$ cat src/rtl/dca_step_sched_pkg.sv
// Shared definitions for the GEMM step scheduler: step field positions, loader
// indices and the scheduler state encoding.
package dca_step_sched_pkg;

  localparam int unsigned FieldLoadA   = 0;
  localparam int unsigned FieldLoadB   = 1;
  localparam int unsigned FieldLoadC   = 2;
  localparam int unsigned FieldCompute = 3;
  localparam int unsigned FieldStore   = 4;
  localparam int unsigned FieldLast    = 5;
  localparam int unsigned NumFields    = 6;

  localparam int unsigned LoaderA    = 0;
  localparam int unsigned LoaderB    = 1;
  localparam int unsigned LoaderC    = 2;
  localparam int unsigned NumLoaders = 3;

  typedef enum logic [2:0] {
    StIdle      = 3'd0,
    StWaitLoad  = 3'd1,
    StIssueCmd  = 3'd2,
    StWaitDone  = 3'd3,
    StWaitStore = 3'd4
  } state_e;

  // Loader select mask, indexed by loader number.
  function automatic logic [NumLoaders-1:0] load_sel(input logic [NumFields-1:0] step);
    logic [NumLoaders-1:0] sel;
    sel          = '0;
    sel[LoaderA] = step[FieldLoadA];
    sel[LoaderB] = step[FieldLoadB];
    sel[LoaderC] = step[FieldLoadC];
    return sel;
  endfunction

endpackage

$ cat src/rtl/dca_gemm_step_scheduler_if.sv
// Handshake bundle between the step scheduler (master) and the step FIFO,
// matrix loaders, compute engine and store path (slave).
interface dca_gemm_step_scheduler_if #(
  parameter int unsigned BW_STEP_INST = 8
);
  logic                    step_rready;
  logic                    step_rrequest;
  logic [BW_STEP_INST-1:0] step_rdata;
  logic [2:0]              loadreg_rready;
  logic [2:0]              loadreg_rrequest;
  logic                    cmd_valid;
  logic                    cmd_ready;
  logic                    cmd_done;
  logic                    storereg_wready;
  logic                    storereg_wrequest;

  modport master (
    input  step_rready, step_rdata, loadreg_rready, cmd_ready, cmd_done, storereg_wready,
    output step_rrequest, loadreg_rrequest, cmd_valid, storereg_wrequest
  );

  modport slave (
    output step_rready, step_rdata, loadreg_rready, cmd_ready, cmd_done, storereg_wready,
    input  step_rrequest, loadreg_rrequest, cmd_valid, storereg_wrequest
  );
endinterface

$ cat src/rtl/dca_step_sched_perf_counter.sv
// Completed-step and stall counters for the step scheduler; both wrap freely.
module dca_step_sched_perf_counter #(
  parameter int unsigned BW_PERF_COUNT = 32
) (
  input  logic                     clk,
  input  logic                     rst,
  input  logic                     step_done,
  input  logic                     stall,
  output logic [BW_PERF_COUNT-1:0] step_count,
  output logic [BW_PERF_COUNT-1:0] stall_count
);

  logic [BW_PERF_COUNT-1:0] step_count_q, stall_count_q;

  always_ff @(posedge clk) begin
    if (rst) begin
      step_count_q  <= '0;
      stall_count_q <= '0;
    end else begin
      if (step_done) step_count_q  <= step_count_q + 1'b1;
      if (stall)     stall_count_q <= stall_count_q + 1'b1;
    end
  end

  assign step_count  = step_count_q;
  assign stall_count = stall_count_q;

endmodule

$ cat src/rtl/dca_gemm_step_scheduler.sv
// Sequences one GEMM step at a time: fetch, wait for loads, issue compute, store.
// Define DCA_STEP_SCHED_PERF_COUNTER_EN to build the performance counters.
module dca_gemm_step_scheduler
  import dca_step_sched_pkg::*;
#(
  parameter int unsigned BW_STEP_INST  = 8,
  parameter int unsigned BW_PERF_COUNT = 32
) (
  input  logic                         clk,
  input  logic                         rst,
  input  logic                         clear,
  input  logic                         enable,
  dca_gemm_step_scheduler_if.master    bus,
  output logic                         busy,
  output logic                         done,
  output logic [BW_PERF_COUNT-1:0]     perf_step_count,
  output logic [BW_PERF_COUNT-1:0]     perf_stall_count
);

  state_e                state_q, state_d;
  logic [NumFields-1:0]  step_q, step_d;
  logic [BW_STEP_INST-1:0] step_raw;
  logic [NumLoaders-1:0] sel;
  logic                  load_met;
  logic                  pop, cmd_valid, store_req, step_fin;
  logic [NumLoaders-1:0] load_req;
  logic                  unused_step_bits;

  // Only the low field bits carry meaning; the rest are accepted and dropped.
  assign step_raw         = bus.step_rdata;
  assign unused_step_bits = ^step_raw;

  assign sel      = load_sel(step_q);
  assign load_met = (bus.loadreg_rready & sel) == sel;

  always_ff @(posedge clk) begin
    if (rst) begin
      state_q <= StIdle;
      step_q  <= '0;
    end else begin
      state_q <= state_d;
      step_q  <= step_d;
    end
  end

  always_comb begin
    state_d   = state_q;
    step_d    = step_q;
    pop       = 1'b0;
    load_req  = '0;
    cmd_valid = 1'b0;
    store_req = 1'b0;
    step_fin  = 1'b0;
    if (rst || clear) begin
      state_d = StIdle;
      step_d  = '0;
    end else if (enable) begin
      unique case (state_q)
        StIdle: begin
          if (bus.step_rready) begin
            pop     = 1'b1;
            step_d  = step_raw[NumFields-1:0];
            state_d = StWaitLoad;
          end
        end
        StWaitLoad: begin
          if (load_met) begin
            load_req = sel;
            if (step_q[FieldCompute])    state_d = StIssueCmd;
            else if (step_q[FieldStore]) state_d = StWaitStore;
            else begin
              state_d  = StIdle;
              step_fin = 1'b1;
            end
          end
        end
        StIssueCmd: begin
          cmd_valid = 1'b1;
          if (bus.cmd_ready) state_d = StWaitDone;
        end
        StWaitDone: begin
          if (bus.cmd_done) begin
            if (step_q[FieldStore]) state_d = StWaitStore;
            else begin
              state_d  = StIdle;
              step_fin = 1'b1;
            end
          end
        end
        StWaitStore: begin
          if (bus.storereg_wready) begin
            store_req = 1'b1;
            state_d   = StIdle;
            step_fin  = 1'b1;
          end
        end
        default: state_d = StIdle;
      endcase
    end
  end

  assign bus.step_rrequest     = pop;
  assign bus.loadreg_rrequest  = load_req;
  assign bus.cmd_valid         = cmd_valid;
  assign bus.storereg_wrequest = store_req;
  assign busy                  = (state_q != StIdle) && !rst;
  assign done                  = step_fin && step_q[FieldLast];

`ifdef DCA_STEP_SCHED_PERF_COUNTER_EN
  logic                     stall_evt;
  logic [BW_PERF_COUNT-1:0] step_cnt, stall_cnt;

  assign stall_evt = enable && !clear && !rst &&
                     (((state_q == StWaitLoad) && !load_met) ||
                      ((state_q == StWaitStore) && !bus.storereg_wready));

  dca_step_sched_perf_counter #(
    .BW_PERF_COUNT(BW_PERF_COUNT)
  ) u_perf_counter (
    .clk        (clk),
    .rst        (rst),
    .step_done  (step_fin),
    .stall      (stall_evt),
    .step_count (step_cnt),
    .stall_count(stall_cnt)
  );

  // Outputs read zero while reset is held, even before the counters clear.
  assign perf_step_count  = rst ? '0 : step_cnt;
  assign perf_stall_count = rst ? '0 : stall_cnt;
`else
  assign perf_step_count  = '0;
  assign perf_stall_count = '0;
`endif

endmodule

$ cat src/flat_wrapper.sv
// flat-port wrapper written by rule: the top's interface ports become plain ports
module dca_gemm_step_scheduler_flat import dca_step_sched_pkg::*;
#(
  parameter int unsigned BW_STEP_INST  = 8,
  parameter int unsigned BW_PERF_COUNT = 32
)
  (clk, rst, clear, enable, busy, done, perf_step_count, perf_stall_count, bus_step_rready, bus_step_rdata, bus_loadreg_rready, bus_cmd_ready, bus_cmd_done, bus_storereg_wready, bus_step_rrequest, bus_loadreg_rrequest, bus_cmd_valid, bus_storereg_wrequest);
  dca_gemm_step_scheduler_if #(.BW_STEP_INST(BW_STEP_INST)) bus_i ();
  input  logic clk;
  input  logic rst;
  input  logic clear;
  input  logic enable;
  output logic busy;
  output logic done;
  output logic [BW_PERF_COUNT-1:0] perf_step_count;
  output logic [BW_PERF_COUNT-1:0] perf_stall_count;
  input wire logic [$bits(bus_i.step_rready)-1:0] bus_step_rready;
  input wire logic [$bits(bus_i.step_rdata)-1:0] bus_step_rdata;
  input wire logic [$bits(bus_i.loadreg_rready)-1:0] bus_loadreg_rready;
  input wire logic [$bits(bus_i.cmd_ready)-1:0] bus_cmd_ready;
  input wire logic [$bits(bus_i.cmd_done)-1:0] bus_cmd_done;
  input wire logic [$bits(bus_i.storereg_wready)-1:0] bus_storereg_wready;
  output wire logic [$bits(bus_i.step_rrequest)-1:0] bus_step_rrequest;
  output wire logic [$bits(bus_i.loadreg_rrequest)-1:0] bus_loadreg_rrequest;
  output wire logic [$bits(bus_i.cmd_valid)-1:0] bus_cmd_valid;
  output wire logic [$bits(bus_i.storereg_wrequest)-1:0] bus_storereg_wrequest;
  assign bus_i.step_rready = bus_step_rready;
  assign bus_i.step_rdata = bus_step_rdata;
  assign bus_i.loadreg_rready = bus_loadreg_rready;
  assign bus_i.cmd_ready = bus_cmd_ready;
  assign bus_i.cmd_done = bus_cmd_done;
  assign bus_i.storereg_wready = bus_storereg_wready;
  assign bus_step_rrequest = bus_i.step_rrequest;
  assign bus_loadreg_rrequest = bus_i.loadreg_rrequest;
  assign bus_cmd_valid = bus_i.cmd_valid;
  assign bus_storereg_wrequest = bus_i.storereg_wrequest;
  dca_gemm_step_scheduler #(.BW_STEP_INST(BW_STEP_INST), .BW_PERF_COUNT(BW_PERF_COUNT)) u_core (.clk(clk), .rst(rst), .clear(clear), .enable(enable), .bus(bus_i), .busy(busy), .done(done), .perf_step_count(perf_step_count), .perf_stall_count(perf_stall_count));
endmodule
$ cat config.mk
export PLATFORM = ihp-sg13g2
export DESIGN_NAME = dca_gemm_step_scheduler_flat
export DESIGN_NICKNAME = d
export VERILOG_FILES = /design/src/rtl/dca_step_sched_pkg.sv /design/src/rtl/dca_gemm_step_scheduler_if.sv /design/src/rtl/dca_step_sched_perf_counter.sv /design/src/rtl/dca_gemm_step_scheduler.sv /design/src/flat_wrapper.sv
export SDC_FILE = /design/constraint.sdc
export NUM_CORES = 1
export LEC_CHECK = 0
export ABC_CLOCK_PERIOD_IN_PS = 930
export BUFFER_PORTS_ARGS = -buffer_cell sg13g2_buf_4
export CORE_MARGIN = 20
export CORE_UTILIZATION = 36
export CTS_CLUSTER_DIAMETER = 30
export DETAILED_ROUTE_END_ITERATION = 10
export PLACE_DENSITY = 0.76
export SLEW_MARGIN = 10
export SYNTH_ARGS = -nofsm -noshare
export SYNTH_HDL_FRONTEND = slang
export SYNTH_SLANG_ARGS = --single-unit
$ cat constraint.sdc
create_clock -name clk -period 0.93 [get_ports clk]
set_input_delay 0.1395 -clock clk [delete_from_list [all_inputs] [get_ports clk]]
set_output_delay 0.1395 -clock clk [all_outputs]
set_load 0.02 [all_outputs]
Word-level counts from Yosys, hierarchy flattened. Index checks and enable logic that the tools add are counted.

Bitwise logic cells: 1. Multiplexer cells: 30. Equality and inequality tests: 10. Reduce and logical (&&, ||, !) cells: 9.

Operators by type and width (number): 3-bit 2-to-1 mux (11); 1-bit 2-to-1 mux (17); 3-bit one-hot mux with 5 select lines (1); 2-bit != test (second input constant) (4); 3-bit by 2-bit equality test with 1-bit output (second input constant) (2); 6-bit AND reduction (1); 3-bit AND (1); 3-bit by 1-bit equality test with 1-bit output (second input constant) (1); 3-bit equality test (1); 3-bit equality test (second input constant) (1); 3-bit zero test (1); 1-bit one-hot mux with 3 select lines (1); 3-bit AND reduction (1); 3-bit nonzero test (1); 1-bit logical AND (2); 2-bit by 1-bit != test with 1-bit output (second input constant) (1); 2-bit OR reduction (1); 1-bit zero test (1); 1-bit logical OR (1).

Register bits after elaboration: 9. Output and inout bits: 72. Input bits: 19. Logic and storage cells: 52.

Longest topological paths before layout. Gate-level depths: netlist of the first run.

Depth in word-level cells: 7. Depth in mapped cells: 6. Mapped depth without buffers: 5.

Least setup slack after synthesis of the first run. No wires, ideal clock.

Path type: register -> output. From: register u_core.state_q[2]. To: output bus_loadreg_rrequest[0]. Setup slack: 0.017 ns. Stages on the path, launching flop included: 6. Arrival time: 0.774 ns. Path through: dfrbpq_1 nand2b_1 nor2_2 nor2b_2 nor2b_2 and2_1.

Cells in the longest elaborated chain, start to end: 4.

RTL lines: start: declaration (line dca_gemm_step_scheduler.sv:20) `state_e state_q, state_d;`; start signal: assignment (line dca_gemm_step_scheduler.sv:38) `state_q <= StIdle;`; start signal: assignment (line dca_gemm_step_scheduler.sv:41) `state_q <= state_d;`; 3-bit by 1-bit equality test with 1-bit output (line dca_gemm_step_scheduler.sv:58) `unique case (state_q)`; 3-bit 2-to-1 mux (line dca_gemm_step_scheduler.sv:58); 3-bit 2-to-1 mux (line dca_gemm_step_scheduler.sv:57) `end else if (enable) begin`; 3-bit 2-to-1 mux (line dca_gemm_step_scheduler.sv:54) `if (rst || clear) begin`; end: declaration (line flat_wrapper.sv:24) `output wire logic [$bits(bus_i.loadreg_rrequest)-1:0] bus_loadreg_rrequest;`.

No other way between the ends.

Final worst setup path of the first run.
From: register u_core.step_q[1]. To: output done.

Cells in the longest elaborated chain, start to end: 7.

RTL lines: start: declaration (line dca_gemm_step_scheduler.sv:21) `logic [NumFields-1:0] step_q, step_d;`; start signal: assignment (line dca_gemm_step_scheduler.sv:42) `step_q <= step_d;`; 3-bit AND (line dca_gemm_step_scheduler.sv:34) `assign load_met = (bus.loadreg_rready & sel) == sel;`; 3-bit equality test (*) (line dca_gemm_step_scheduler.sv:34); 1-bit 2-to-1 mux (*) (line dca_gemm_step_scheduler.sv:67) `if (load_met) begin`; 1-bit one-hot mux with 3 select lines (*) (line dca_gemm_step_scheduler.sv:58); 1-bit 2-to-1 mux (*) (line dca_gemm_step_scheduler.sv:57); 1-bit 2-to-1 mux (*) (line dca_gemm_step_scheduler.sv:54); 1-bit logical AND (*) (line dca_gemm_step_scheduler.sv:107) `assign done = step_fin && step_q[FieldLast];`; end: declaration (line flat_wrapper.sv:14) `output logic done;`.

Mark *: on every way between the ends. The rest lies on a longest branch, timed or not.

==> summary.md, run 1 <==
| Metric | Value |
|---|---|
| Peak supply drop | 5390 uV |
| Reg2reg start | u_core.state_q[2] |
| Reg2reg setup slack | -0.13 ns |
| CP Class | reg -> out |
| Grt ovf | 0 |
| PortBufs | 24 |
| Row Count | 16 |
| Syn Inst Count | 138 |
| Final HPWL DP | 3940 um |
| Wire per inst | 23.1 um |
| Die area | 11400 um2 |
| Metal3 routed WL | 1980 um |
| Failing checks | negative setup slack |
| Worst reg2reg endpoint | u_core.step_q[0] |
| Pins over their slew limit | 0 |
| Worst-path clk slew | 0.06 ns |
| H-tree Lvls | 1 |
| Drt first pass iters | 4 |
| Family with the most delay on the worst path | simple AND/OR/NAND/NOR gates |
| CP Launch Point | u_core.step_q[1] |
| Max Root-Sink Buffers | 2 |
| Num ports | 91 |
| Root buf cell | buf_2 |
| Final min period | 1.14 ns |
| Starting density of the core | 39.9% |
| CP endpoint kind | output port |
| RePlAce Congestion | 0.582 |
| Avg Cell Area, Syn | 11.6 um2 |
| Power density cells | 405 nW/um2 |
| WHS Endpoint | u_core.step_q[3] |
| Max_cap viols | 0 |
| Relative slew margins | 94.3% |
| Antenna violations before repair | 0 |
| Worst Hold Path Cells | 4 |
| Antenna cells | 0 |
| Bufs and invs on worst path | 1 |
| Worst slew pin tran | 0.142 ns |
| CP max FO | 3 |
| Worst hold path class | in -> reg |
| DRT Metal2 WL | 2520 um |
| Largest net degree at the start of global routing | 8 |
| Share of layout cells above drive strength 1 | 25.5% |
| Nets | 216 |
| Leak | 121 nW |
| Area growth syn-to-layout | 43.8% |
| Die height | 107 um |
| Util after Layout | 57.4% |
| Hold Slack | 0.208 ns |
| Status | complete, but fails checks |
| Worst r2r path cells | 7 |
| Netlist cell types | 26 |
| Pins over their fanout limit | 0 |
| Total CTS buffers | 3 |
| Hold Buf Count CTS | 0 |
| Setup ws final | -0.206 ns |
| CP Launch Type | flip-flop |
| Sequential fraction of the synthesis area | 27.6% |
| DRC viols | 0 |
| Critical Path RT | 0.79 ns |
| Worst-Skew Late Latency | 0.16 ns |
| CTS tree | built |
| CP Data Arrival Time | 1.00 ns |
| Die W | 107 um |
| Highest clock rate | 0.880 GHz |
| CP cell instances | nand2b_1, nand3_1, nor3_1, o21ai_1, a21oi_1, buf_4 |
| Slowest CP cell | dfrbpq_1 |
| Slowest cell delay on critical path | 0.19 ns |
| Synth Cell Area | 1600 um2 |
| Routed Metal4 length | 30 um |
| Total vias in the final route | 732 |
| Iteration-0 DRC Markers | 77 |
| Tot GR Track Use | 5.42% |
| Setup Skew | 0.00325 ns |
| Tcrit/Tclk final | 122% |
| Core area | 4010 um2 |
| Finish-stage setup viols | 17 |
| Antenna viol nets, final | 0 |
| First-pass GRT wire length | 6300 um |
| Synth Warn # | 1 |
| Total Wirelength | 4530 um |
| Well-Tap Cells | 0 |
| Count of state elements after synthesis | 9 |
| Worst hold start | bus_step_rdata[3] |
| Routed vias/inst | 3.73 |
| Number of global-route vias before repair | 829 |
| Clock Sinks | 9 |
| RSZ-0062 raised after global routing | yes |
| Hold Vio Cnt, Final | 0 |
[metal layers]
layer	part of all wire (%)	GRT usage [%]	vias up
Metal5	0	0	-
Metal4	0.66	0	0
Metal3	44	8.36	7
Metal2	56	14.0	300
Metal1	-	-	425
[state kept, by name, summed over array words and instances (netlist names)]
| name | flops |
|---|---|
| u_core.step_q | 6 |
| u_core.state_q | 3 |
[cells in the mapped netlist, drive strengths merged]
master	instances	area [um2]
buf	66	503
nand3	3	27.2
nor4	1	10.9
nand2b	5	45.4
o21ai	5	45.4
nor3	2	25.4
inv	1	5.44
mux2	8	145
nand2	5	39.9
dfrbpq	9	441
nand4	1	10.9
nor2b	4	43.5
a21oi	3	32.7
tiehi	1	7.26
nor2	7	54.4
and3	1	12.7
and2	14	127
tielo	1	7.26
and4	1	16.3
[power breakdown]
group          total (W)  switching (W)  internal [W]
sequential      0.000533     0.00000295      0.000530
combinational   0.000245       0.000166     0.0000796
clock           0.000155      0.0000870     0.0000674
total           0.000933       0.000256      0.000677
[cell usage in the layout (no fill, tap or decap), drive strengths merged]
| cell | Yosys | final |
|---|---|---|
| tielo | 1 | 64 |
| buf | 66 | 52 |
| and2 | 14 | 14 |
| tiehi | 1 | 9 |
| dfrbpq | 9 | 9 |
| mux2 | 8 | 8 |
| nor2 | 7 | 7 |
| nand2b | 5 | 5 |
| o21ai | 5 | 5 |
| nand2 | 5 | 5 |
| nor2b | 4 | 4 |
| nand3 | 3 | 3 |
| a21oi | 3 | 3 |
| inv | 1 | 2 |
| nor3 | 2 | 2 |
| and4 | 1 | 1 |
| and3 | 1 | 1 |
| nor4 | 1 | 1 |
| nand4 | 1 | 1 |
[tightest hold or removal path: stages]
cell     delay [ns]
buf_4          0.06
nand2_2        0.03
o21ai_1        0.04
and2_1         0.07
[area by class of cell]
cell class	count	area, um2
fillers	228	1710
flip-flops and latches	9	446
repair buffers	49	631
clock buffers	3	27.2
tie cells	73	530
inverters	1	5.44
clock inverters	1	5.44
multi-input cells	60	655
[timing repair]
action | CTS | global route
setup buffers | 10 | 3
resized for setup | 17 | 5
setup endpoints to repair | 12 | 16
pin swaps | 10 | 10
[kinds of logic after synthesis]
kind of cell	synth area share (%)
compound gates	4.88
flops	27.6
other cells	0.907
simple gates	25.9
mux	9.07
buf+inv	31.7
[how the worst max path moves through the flow]
stage	end	slack (ns)	depth (start not counted)
4_1_cts	bus_loadreg_rrequest[0]	-0.19	6
2_1_floorplan	bus_loadreg_rrequest[0]	0.02	5
5_1_grt	done	-0.33	6
3_3_place_gp	done	-0.05	7
6_report	done	-0.21	6
3_5_place_dp	u_core.state_q[2]	-0.09	6
[per-stage QoR]
step	instance area, um2	total power (W)	setup TNS, ns	instances	setup WS [ns]
2_1_floorplan	2120	0.000753	0	209	0.0169
4_1_cts	2280	0.000922	-1.68	194	-0.188
5_1_grt	2300	0.000979	-3.22	196	-0.333
3_3_place_gp	2100	0.000754	-0.181	183	-0.0461
6_report	2300	0.000933	-2.10	196	-0.206
3_5_place_dp	2100	0.000758	-0.383	183	-0.0857
No activity file was read; power rests on OpenSTA's default activity.
==> run 2, diff against run 1 <==
--- a/config.mk
+++ b/config.mk
@@ -5,6 +5,7 @@
 export SDC_FILE = /design/constraint.sdc
 export NUM_CORES = 1
 export LEC_CHECK = 0
+export ABC_AREA = 1
 export ABC_CLOCK_PERIOD_IN_PS = 930
 export BUFFER_PORTS_ARGS = -buffer_cell sg13g2_buf_4
 export CORE_MARGIN = 20
==> constraint.sdc (replaced) <==
create_clock -name clk -period 0.93 [get_ports clk]
set_input_delay 0.0465 -clock clk [delete_from_list [all_inputs] [get_ports clk]]
set_output_delay 0.0465 -clock clk [all_outputs]
set_load 0.02 [all_outputs]
==> summary.md, run 2 <==
| Metric | Value |
|---|---|
| Worst hold start | bus_step_rdata[4] |
| Worst slew pin tran | 0.152 ns (+0.00985 ns) |
| Max Root-Sink Buffers | 2 (unchanged) |
| Die W | 107 um (+0.25%) |
| Root buf cell | buf_2 |
| Count leader, synth | buf_1 |
| Slowest CP cell | dfrbpq_2 |
| Top cell type's share of synthesized area | 29.2% (+0.22 points) |
| Post-route cell area | 2340 um2 (+1.9%) |
| Finish-stage setup viols | 15 (-2) |
| Sequential fraction of the synthesis area | 27.3% (-0.22 points) |
| Failing checks | negative setup slack |
| Worst hold path class | in -> reg |
| Area growth syn-to-layout | 45.3% |
| Synth area leaders | buf_1, dfrbpq_1, nand2_1 |
| Highest clock rate | 0.961 GHz (+9.2%) |
| Netlist cell types | 23 (-12%) |
| Starting density of the core | 40.0% (about the same) |
| Max_cap viols | 0 (unchanged) |
| Antenna viol nets, final | 0 (unchanged) |
| Total CTS buffers | 3 (unchanged) |
| Routed vias/inst | 4.14 (+11%) |
| CP endpoint kind | output port |
| Row Count | 16 (unchanged) |
| Bufs and invs on worst path | 2 (+1) |
| Worst-path clk slew | 0.07 ns (about the same) |
| Total Wirelength | 4880 um (+7.6%) |
| Antenna cells | 0 (unchanged) |
| RSZ-0062 raised after global routing | yes |
| Share of layout cells above drive strength 1 | 32.4% (+6.9 points) |
| Registers with the most flip-flops | u_core.step_q (6), u_core.state_q (3) |
| Worst-Skew Late Latency | 0.16 ns (about the same) |
| Top_reg_cell synth | dfrbpq_1 |
| Final min period | 1.04 ns (-0.0955 ns) |
| Most common cell after layout, fill and taps aside | tielo |
| H-tree Lvls | 1 (unchanged) |
| Power, Total | 0.00102 W (+9.2%) |
| Slowest cell delay on critical path | 0.23 ns (+0.04 ns) |
| Synth Warn # | 1 (unchanged) |
| Total vias in the final route | 882 (+20%) |
| Largest Register | u_core.step_q |
| CP Class | reg -> out |
| DP Cell Count | 191 (+4.4%) |
| Wire per inst | 22.9 um (-0.96%) |
| Num ports | 91 (unchanged) |
| Final HPWL DP | 3730 um (-5.1%) |
| CP max FO | 5 (+2) |
| Antenna violations before repair | 0 (unchanged) |
| Most frequent cells in the layout | tielo, buf_4, buf_1 |
| Util after Layout | 58.1% (+0.67 points) |
| Power density cells | 434 nW/um2 (+7.2%) |
| Nets | 233 (+7.9%) |
| Tcrit/Tclk final | 112% (-10 points) |
| DRC viols | 0 (unchanged) |
| Clock Sinks | 9 (unchanged) |
| Area of placed instances | 2050 um2 (-2.3%) |
| Setup ws final | -0.111 ns (+0.0955 ns) |
| Leak | 118 nW (-3.1%) |
| Syn Inst Count | 155 (+12%) |
| Family with the most delay on the worst path | flip-flops |
| Drt first pass iters | 4 (unchanged) |
| # fillers | 235 (+3.1%) |
| CTS tree | built |
| Die area | 11400 um2 (+0.50%) |
| Dpl ws | -0.00989 ns (+0.0758 ns) |
| Die height | 107 um (+0.25%) |
| Core area | 4040 um2 (+0.72%) |
| Status | complete, but fails checks |
| Grt ovf | 0 (unchanged) |
| Post-Layout Cell Count | 213 (+8.7%) |
| Number of global-route vias before repair | 942 (+14%) |
| Hold Vio Cnt, Final | 0 (unchanged) |
| Peak supply drop | 5880 uV (+8.9%) |
| Iteration-0 DRC Markers | 73 (-5.2%) |
| Hold Buf Count CTS | 0 (unchanged) |
| First-pass GRT wire length | 6450 um (+2.4%) |
| CP Launch Type | flip-flop |
| Pins over their slew limit | 0 (unchanged) |
| Post-synth top cells | buf_1, inv_1, nand2_1, dfrbpq_1 |
| Critical Path RT | 0.88 ns (+0.09 ns) |
| Synth area leader | buf_1 |
| Routed Metal4 length | 114 um (+280%) |
| Count of state elements after synthesis | 9 (unchanged) |
| Avg Cell Area, Syn | 10.4 um2 (-10%) |
| DRT Metal2 WL | 2560 um (+1.5%) |
| Tot GR Track Use | 5.43% (+0.016 points) |
| Reg2reg start | u_core.state_q[2] |
| CP Data Arrival Time | 0.99 ns (about the same) |
| Synth Cell Area | 1610 um2 (+0.79%) |
| Pins over their fanout limit | 0 (unchanged) |
| CP most frequent cell | nor2_2 |
| Relative slew margins | 94.0% (-0.39 points) |
| Metal3 routed WL | 2200 um (+11%) |
| RePlAce Congestion | 0.579 (-0.50%) |
| Max reg flops | 6 (unchanged) |
| PortBufs | 24 (unchanged) |
| Setup Skew | 0.0115 ns (+0.00823 ns) |
| Largest net degree at the start of global routing | 8 (unchanged) |
| CP cell instances | buf_2, nor2_2, nand2_2, nor2_2, o21ai_1, a21oi_1, buf_4 |
| Well-Tap Cells | 0 (unchanged) |
| CP Launch Point | u_core.state_q[1] |
[run 2: final cells by class]
class	count	area (um2)	area share (%)
timing repair buffer	49	582	24.8
inverter	15	92.5	3.95
clock buffer	3	27.2	1.16
sequential	9	446	19.0
clock inverter	1	5.44	0.232
tie	73	530	22.6
multi-input combinational	63	660	28.2
[run 2: report_power, final]
| part | internal, W | switching [W] |
|---|---|---|
| clock network | 0.0000675 | 0.0000903 |
| registers | 0.000540 | 0.00000901 |
| logic | 0.000103 | 0.000208 |
| total | 0.000711 | 0.000308 |
[run 2: logic make-up after synthesis]
| group | Yosys count | share of synthesized area (%) |
|---|---|---|
| other cells | 2 | 0.900 |
| flops | 9 | 27.3 |
| compound gates | 17 | 10.0 |
| buf+inv | 81 | 35.5 |
| simple gates | 46 | 26.2 |
[run 2: routing by layer]
metal | vias to the layer above | track usage (%) | share of wire [%]
Metal4 | 0 | 0.304 | 2.3
Metal1 | 469 | - | -
Metal5 | - | 0 | 0
Metal2 | 387 | 13.3 | 52
Metal3 | 26 | 8.71 | 45
[run 2: what timing repair did]
action,in CTS,in global routing
endpoints found under the hold margin,0,0
pin swaps,8,14
gates resized for setup,11,21
setup buffers,17,10
endpoints found under the setup margin,9,17
[run 2: path summary, 6_finish.rpt]
path	endpoint	slack (ns)	cells after the start
worst max-delay path	done	-0.11	7
worst min-delay path	u_core.step_q[4]	0.07	3
worst max register to register	u_core.state_q[1]	-0.10	9
worst min register to register	u_core.step_q[5]	0.30	2
[run 2: worst reg2reg max path, stage by stage (launching register included)]
cell,delay (ns)
dfrbpq_2,0.23
buf_1,0.08
buf_2,0.09
nor2_2,0.05
nand3_1,0.05
nand2_1,0.06
a21oi_2,0.11
nand2_2,0.10
nand2_2,0.04
nor2b_2,0.10
[run 2: stage by stage]
| step | TNS [ns] | hold slack, ns |
|---|---|---|
| 2_1_floorplan | 0 | 0.151 |
| 3_3_place_gp | 0 | 0.252 |
| 3_5_place_dp | -0.0114 | 0.251 |
| 4_1_cts | -0.423 | 0.0821 |
| 5_1_grt | -2.05 | 0.0686 |
| 6_report | -0.785 | 0.0698 |
==> run 3, diff against run 2 <==
--- a/config.mk
+++ b/config.mk
@@ -9,10 +9,11 @@
 export ABC_CLOCK_PERIOD_IN_PS = 930
 export BUFFER_PORTS_ARGS = -buffer_cell sg13g2_buf_4
 export CORE_MARGIN = 20
-export CORE_UTILIZATION = 36
+export CORE_UTILIZATION = 30
 export CTS_CLUSTER_DIAMETER = 30
 export DETAILED_ROUTE_END_ITERATION = 10
-export PLACE_DENSITY = 0.76
+export PLACE_DENSITY = 0.65
+export RECOVER_POWER = 50
 export SLEW_MARGIN = 10
 export SYNTH_ARGS = -nofsm -noshare
 export SYNTH_HDL_FRONTEND = slang
==> summary.md, run 3 (synthesized netlist as in run 2, its figures left out) <==
| Metric | Value |
|---|---|
| Die W | 113 um (+6.0%) |
| Row Count | 18 (+2) |
| Reg2reg setup slack | -0.03 ns (+0.07 ns) |
| Pins over their fanout limit | 0 (unchanged) |
| CP cell instances | inv_4, nand2_2, nor2_2, nand2_2, nor2_2, o21ai_1, a21oi_1, buf_4 |
| WHS Endpoint | u_core.step_q[1] |
| CP max FO | 4 (-1) |
| Switching Share | 27.7% (-2.5 points) |
| Clock Sinks | 9 (unchanged) |
| CP Class | reg -> out |
| Worst hold start | bus_step_rdata[1] |
| Final HPWL DP | 3720 um (-0.45%) |
| Total vias in the final route | 847 (-4.0%) |
| DP Cell Count | 194 (+1.6%) |
| Worst reg2reg endpoint | u_core.state_q[2] |
| Failing checks | negative setup slack |
| Iteration-0 DRC Markers | 50 (-32%) |
| Max reg flops | 6 (unchanged) |
| Total Wirelength | 4400 um (-9.8%) |
| Die area | 12800 um2 (+12%) |
| Grt ovf | 0 (unchanged) |
| Well-Tap Cells | 0 (unchanged) |
| Worst r2r path cells | 8 (-1) |
| Worst slew pin tran | 0.149 ns (-0.00262 ns) |
| Total CTS buffers | 3 (unchanged) |
| Worst-Skew Late Latency | 0.17 ns (about the same) |
| Tcrit/Tclk final | 108% (-3.6 points) |
| Worst Hold Path Cells | 3 (unchanged) |
| Finish-stage setup viols | 8 (-7) |
| Root buf cell | buf_4 |
| Pins over their slew limit | 0 (unchanged) |
| Registers with the most flip-flops | u_core.step_q (6), u_core.state_q (3) |
| PortBufs | 24 (unchanged) |
| Tot GR Track Use | 4.53% (-0.91 points) |
| Area growth syn-to-layout | 45.2% (about the same) |
| Antenna violations before repair | 0 (unchanged) |
| Die height | 113 um (+6.0%) |
| Largest net degree at the start of global routing | 8 (unchanged) |
| Num ports | 91 (unchanged) |
| Worst-path clk slew | 0.04 ns (-0.03 ns) |
| RePlAce Congestion | 0.581 (+0.24%) |
| Setup ws final | -0.0778 ns (+0.0330 ns) |
| Logic pwr share | 28.5% (-2.1 points) |
| Final min period | 1.01 ns (-0.0330 ns) |
| Most frequent cells in the layout | tielo, buf_4, buf_1 |
| Area of placed instances | 2070 um2 (+1.1%) |
| Setup TNS | -0.217 ns (+0.568 ns) |
| Hold Vio Cnt, Final | 0 (unchanged) |
| Leak | 173 nW (+47%) |
| CP endpoint kind | output port |
| Max Root-Sink Buffers | 2 (unchanged) |
| Core area | 4960 um2 (+23%) |
| CP Data Arrival Time | 0.96 ns (-0.03 ns) |
| H-tree Lvls | 1 (unchanged) |
| Number of global-route vias before repair | 929 (-1.4%) |
| Antenna viol nets, final | 0 (unchanged) |
| Switching power | 0.000296 W (-3.7%) |
| Drt first pass iters | 4 (unchanged) |
| Slowest CP cell | dfrbpq_2 |
| Status | complete, but fails checks |
| Share of layout cells above drive strength 1 | 30.8% (-1.6 points) |
| Antenna cells | 0 (unchanged) |
| Highest clock rate | 0.992 GHz (+3.3%) |
| Reg2reg start | u_core.step_q[2] |
| Worst hold path class | in -> reg |
| CP Launch Point | u_core.state_q[2] |
| Max_cap viols | 0 (unchanged) |
| Most common cell after layout, fill and taps aside | tielo |
| Clock Power Share | 19.7% (+4.2 points) |
| Dpl ws | -0.000562 ns (+0.00933 ns) |
| Internal power component | 0.000772 W (+8.5%) |
| Largest Register | u_core.step_q |
| Post-route cell area | 2340 um2 (about the same) |
| Power density cells | 456 nW/um2 (+4.9%) |
| # fillers | 319 (+36%) |
| DRC viols | 0 (unchanged) |
| Setup Skew | 0.000819 ns (-0.0107 ns) |
| Peak supply drop | 7860 uV (+34%) |
| Critical Path RT | 0.88 ns (about the same) |
| CP Launch Type | flip-flop |
| First-pass GRT wire length | 6030 um (-6.5%) |
| Nets | 234 (+0.43%) |
| Sequential share of power | 51.7% (-2.2 points) |
| CTS tree | built |
| RSZ-0062 raised after global routing | yes |
| Routed vias/inst | 3.96 (-4.4%) |
| Slowest cell delay on critical path | 0.21 ns (-0.02 ns) |
| Starting density of the core | 32.5% (-7.5 points) |
| Post-Layout Cell Count | 214 (+0.47%) |
| Wire per inst | 20.6 um (-10%) |
| Relative slew margins | 94.1% (+0.10 points) |
-- run 3: worst max-delay path by stage --
stage,endpoint,slack (ns),depth (start not counted)
finish,done,-0.08,8
floorplan,u_core.step_q[0],0.1,5
detailed placement,done,-0.0006,8
global route,done,-0.16,8
global placement,done,0.03,8
CTS,done,-0.08,8
-- run 3: final cells by class --
| cell class | instances | area (um2) | share of cell area, % |
|---|---|---|---|
| Multi-Input combinational cell | 63 | 635 | 27.1 |
| Timing Repair Buffer | 50 | 588 | 25.1 |
| Tie cell | 73 | 530 | 22.6 |
| Sequential cell | 9 | 448 | 19.1 |
| Inverter | 15 | 92.5 | 3.95 |
| Clock buffer | 3 | 43.5 | 1.86 |
| Clock inverter | 1 | 5.44 | 0.232 |
-- run 3: power groups by stage --
stage	Clock (W)	Sequential [W]	Combinational [W]
final	0.000211	0.000552	0.000305
after global routing	0.000232	0.000553	0.000335
after CTS	0.000215	0.000552	0.000269
after detailed placement	0	0.000556	0.000250
after global placement	0	0.000556	0.000250
after floorplan	0	0.000555	0.000236
-- run 3: timing repair --
item,CTS,global route
hold buffers,0,0
pin swaps,9,14
gates resized for setup,9,17
setup buffers,10,10
setup endpoints to repair,5,16
-- run 3: metal layers --
layer	global-route usage, %	wire (um)	up-vias
Metal5	0	0	-
Metal4	0	39	0
Metal3	8.16	2210	11
Metal2	10.2	2150	363
Metal1	-	-	473
-- run 3: critical path: cells and delay by family, from the launching register on --
kind	cells	cell delay, ns
and+or+nand+nor	4	0.28
DFF	1	0.21
buffers and inverters	2	0.15
AOI/OAI and AO/OA	2	0.15
-- run 3: stage by stage --
| stage | hold WS [ns] | power [W] | util, % |
|---|---|---|---|
| 5_1_grt | 0.0755 | 0.00112 | 47.2 |
| 2_1_floorplan | 0.151 | 0.000791 | - |
| 3_3_place_gp | 0.256 | 0.000806 | 41.7 |
| 6_report | 0.0731 | 0.00107 | 47.2 |
| 3_5_place_dp | 0.253 | 0.000806 | 41.7 |
| 4_1_cts | 0.0752 | 0.00104 | 44.9 |
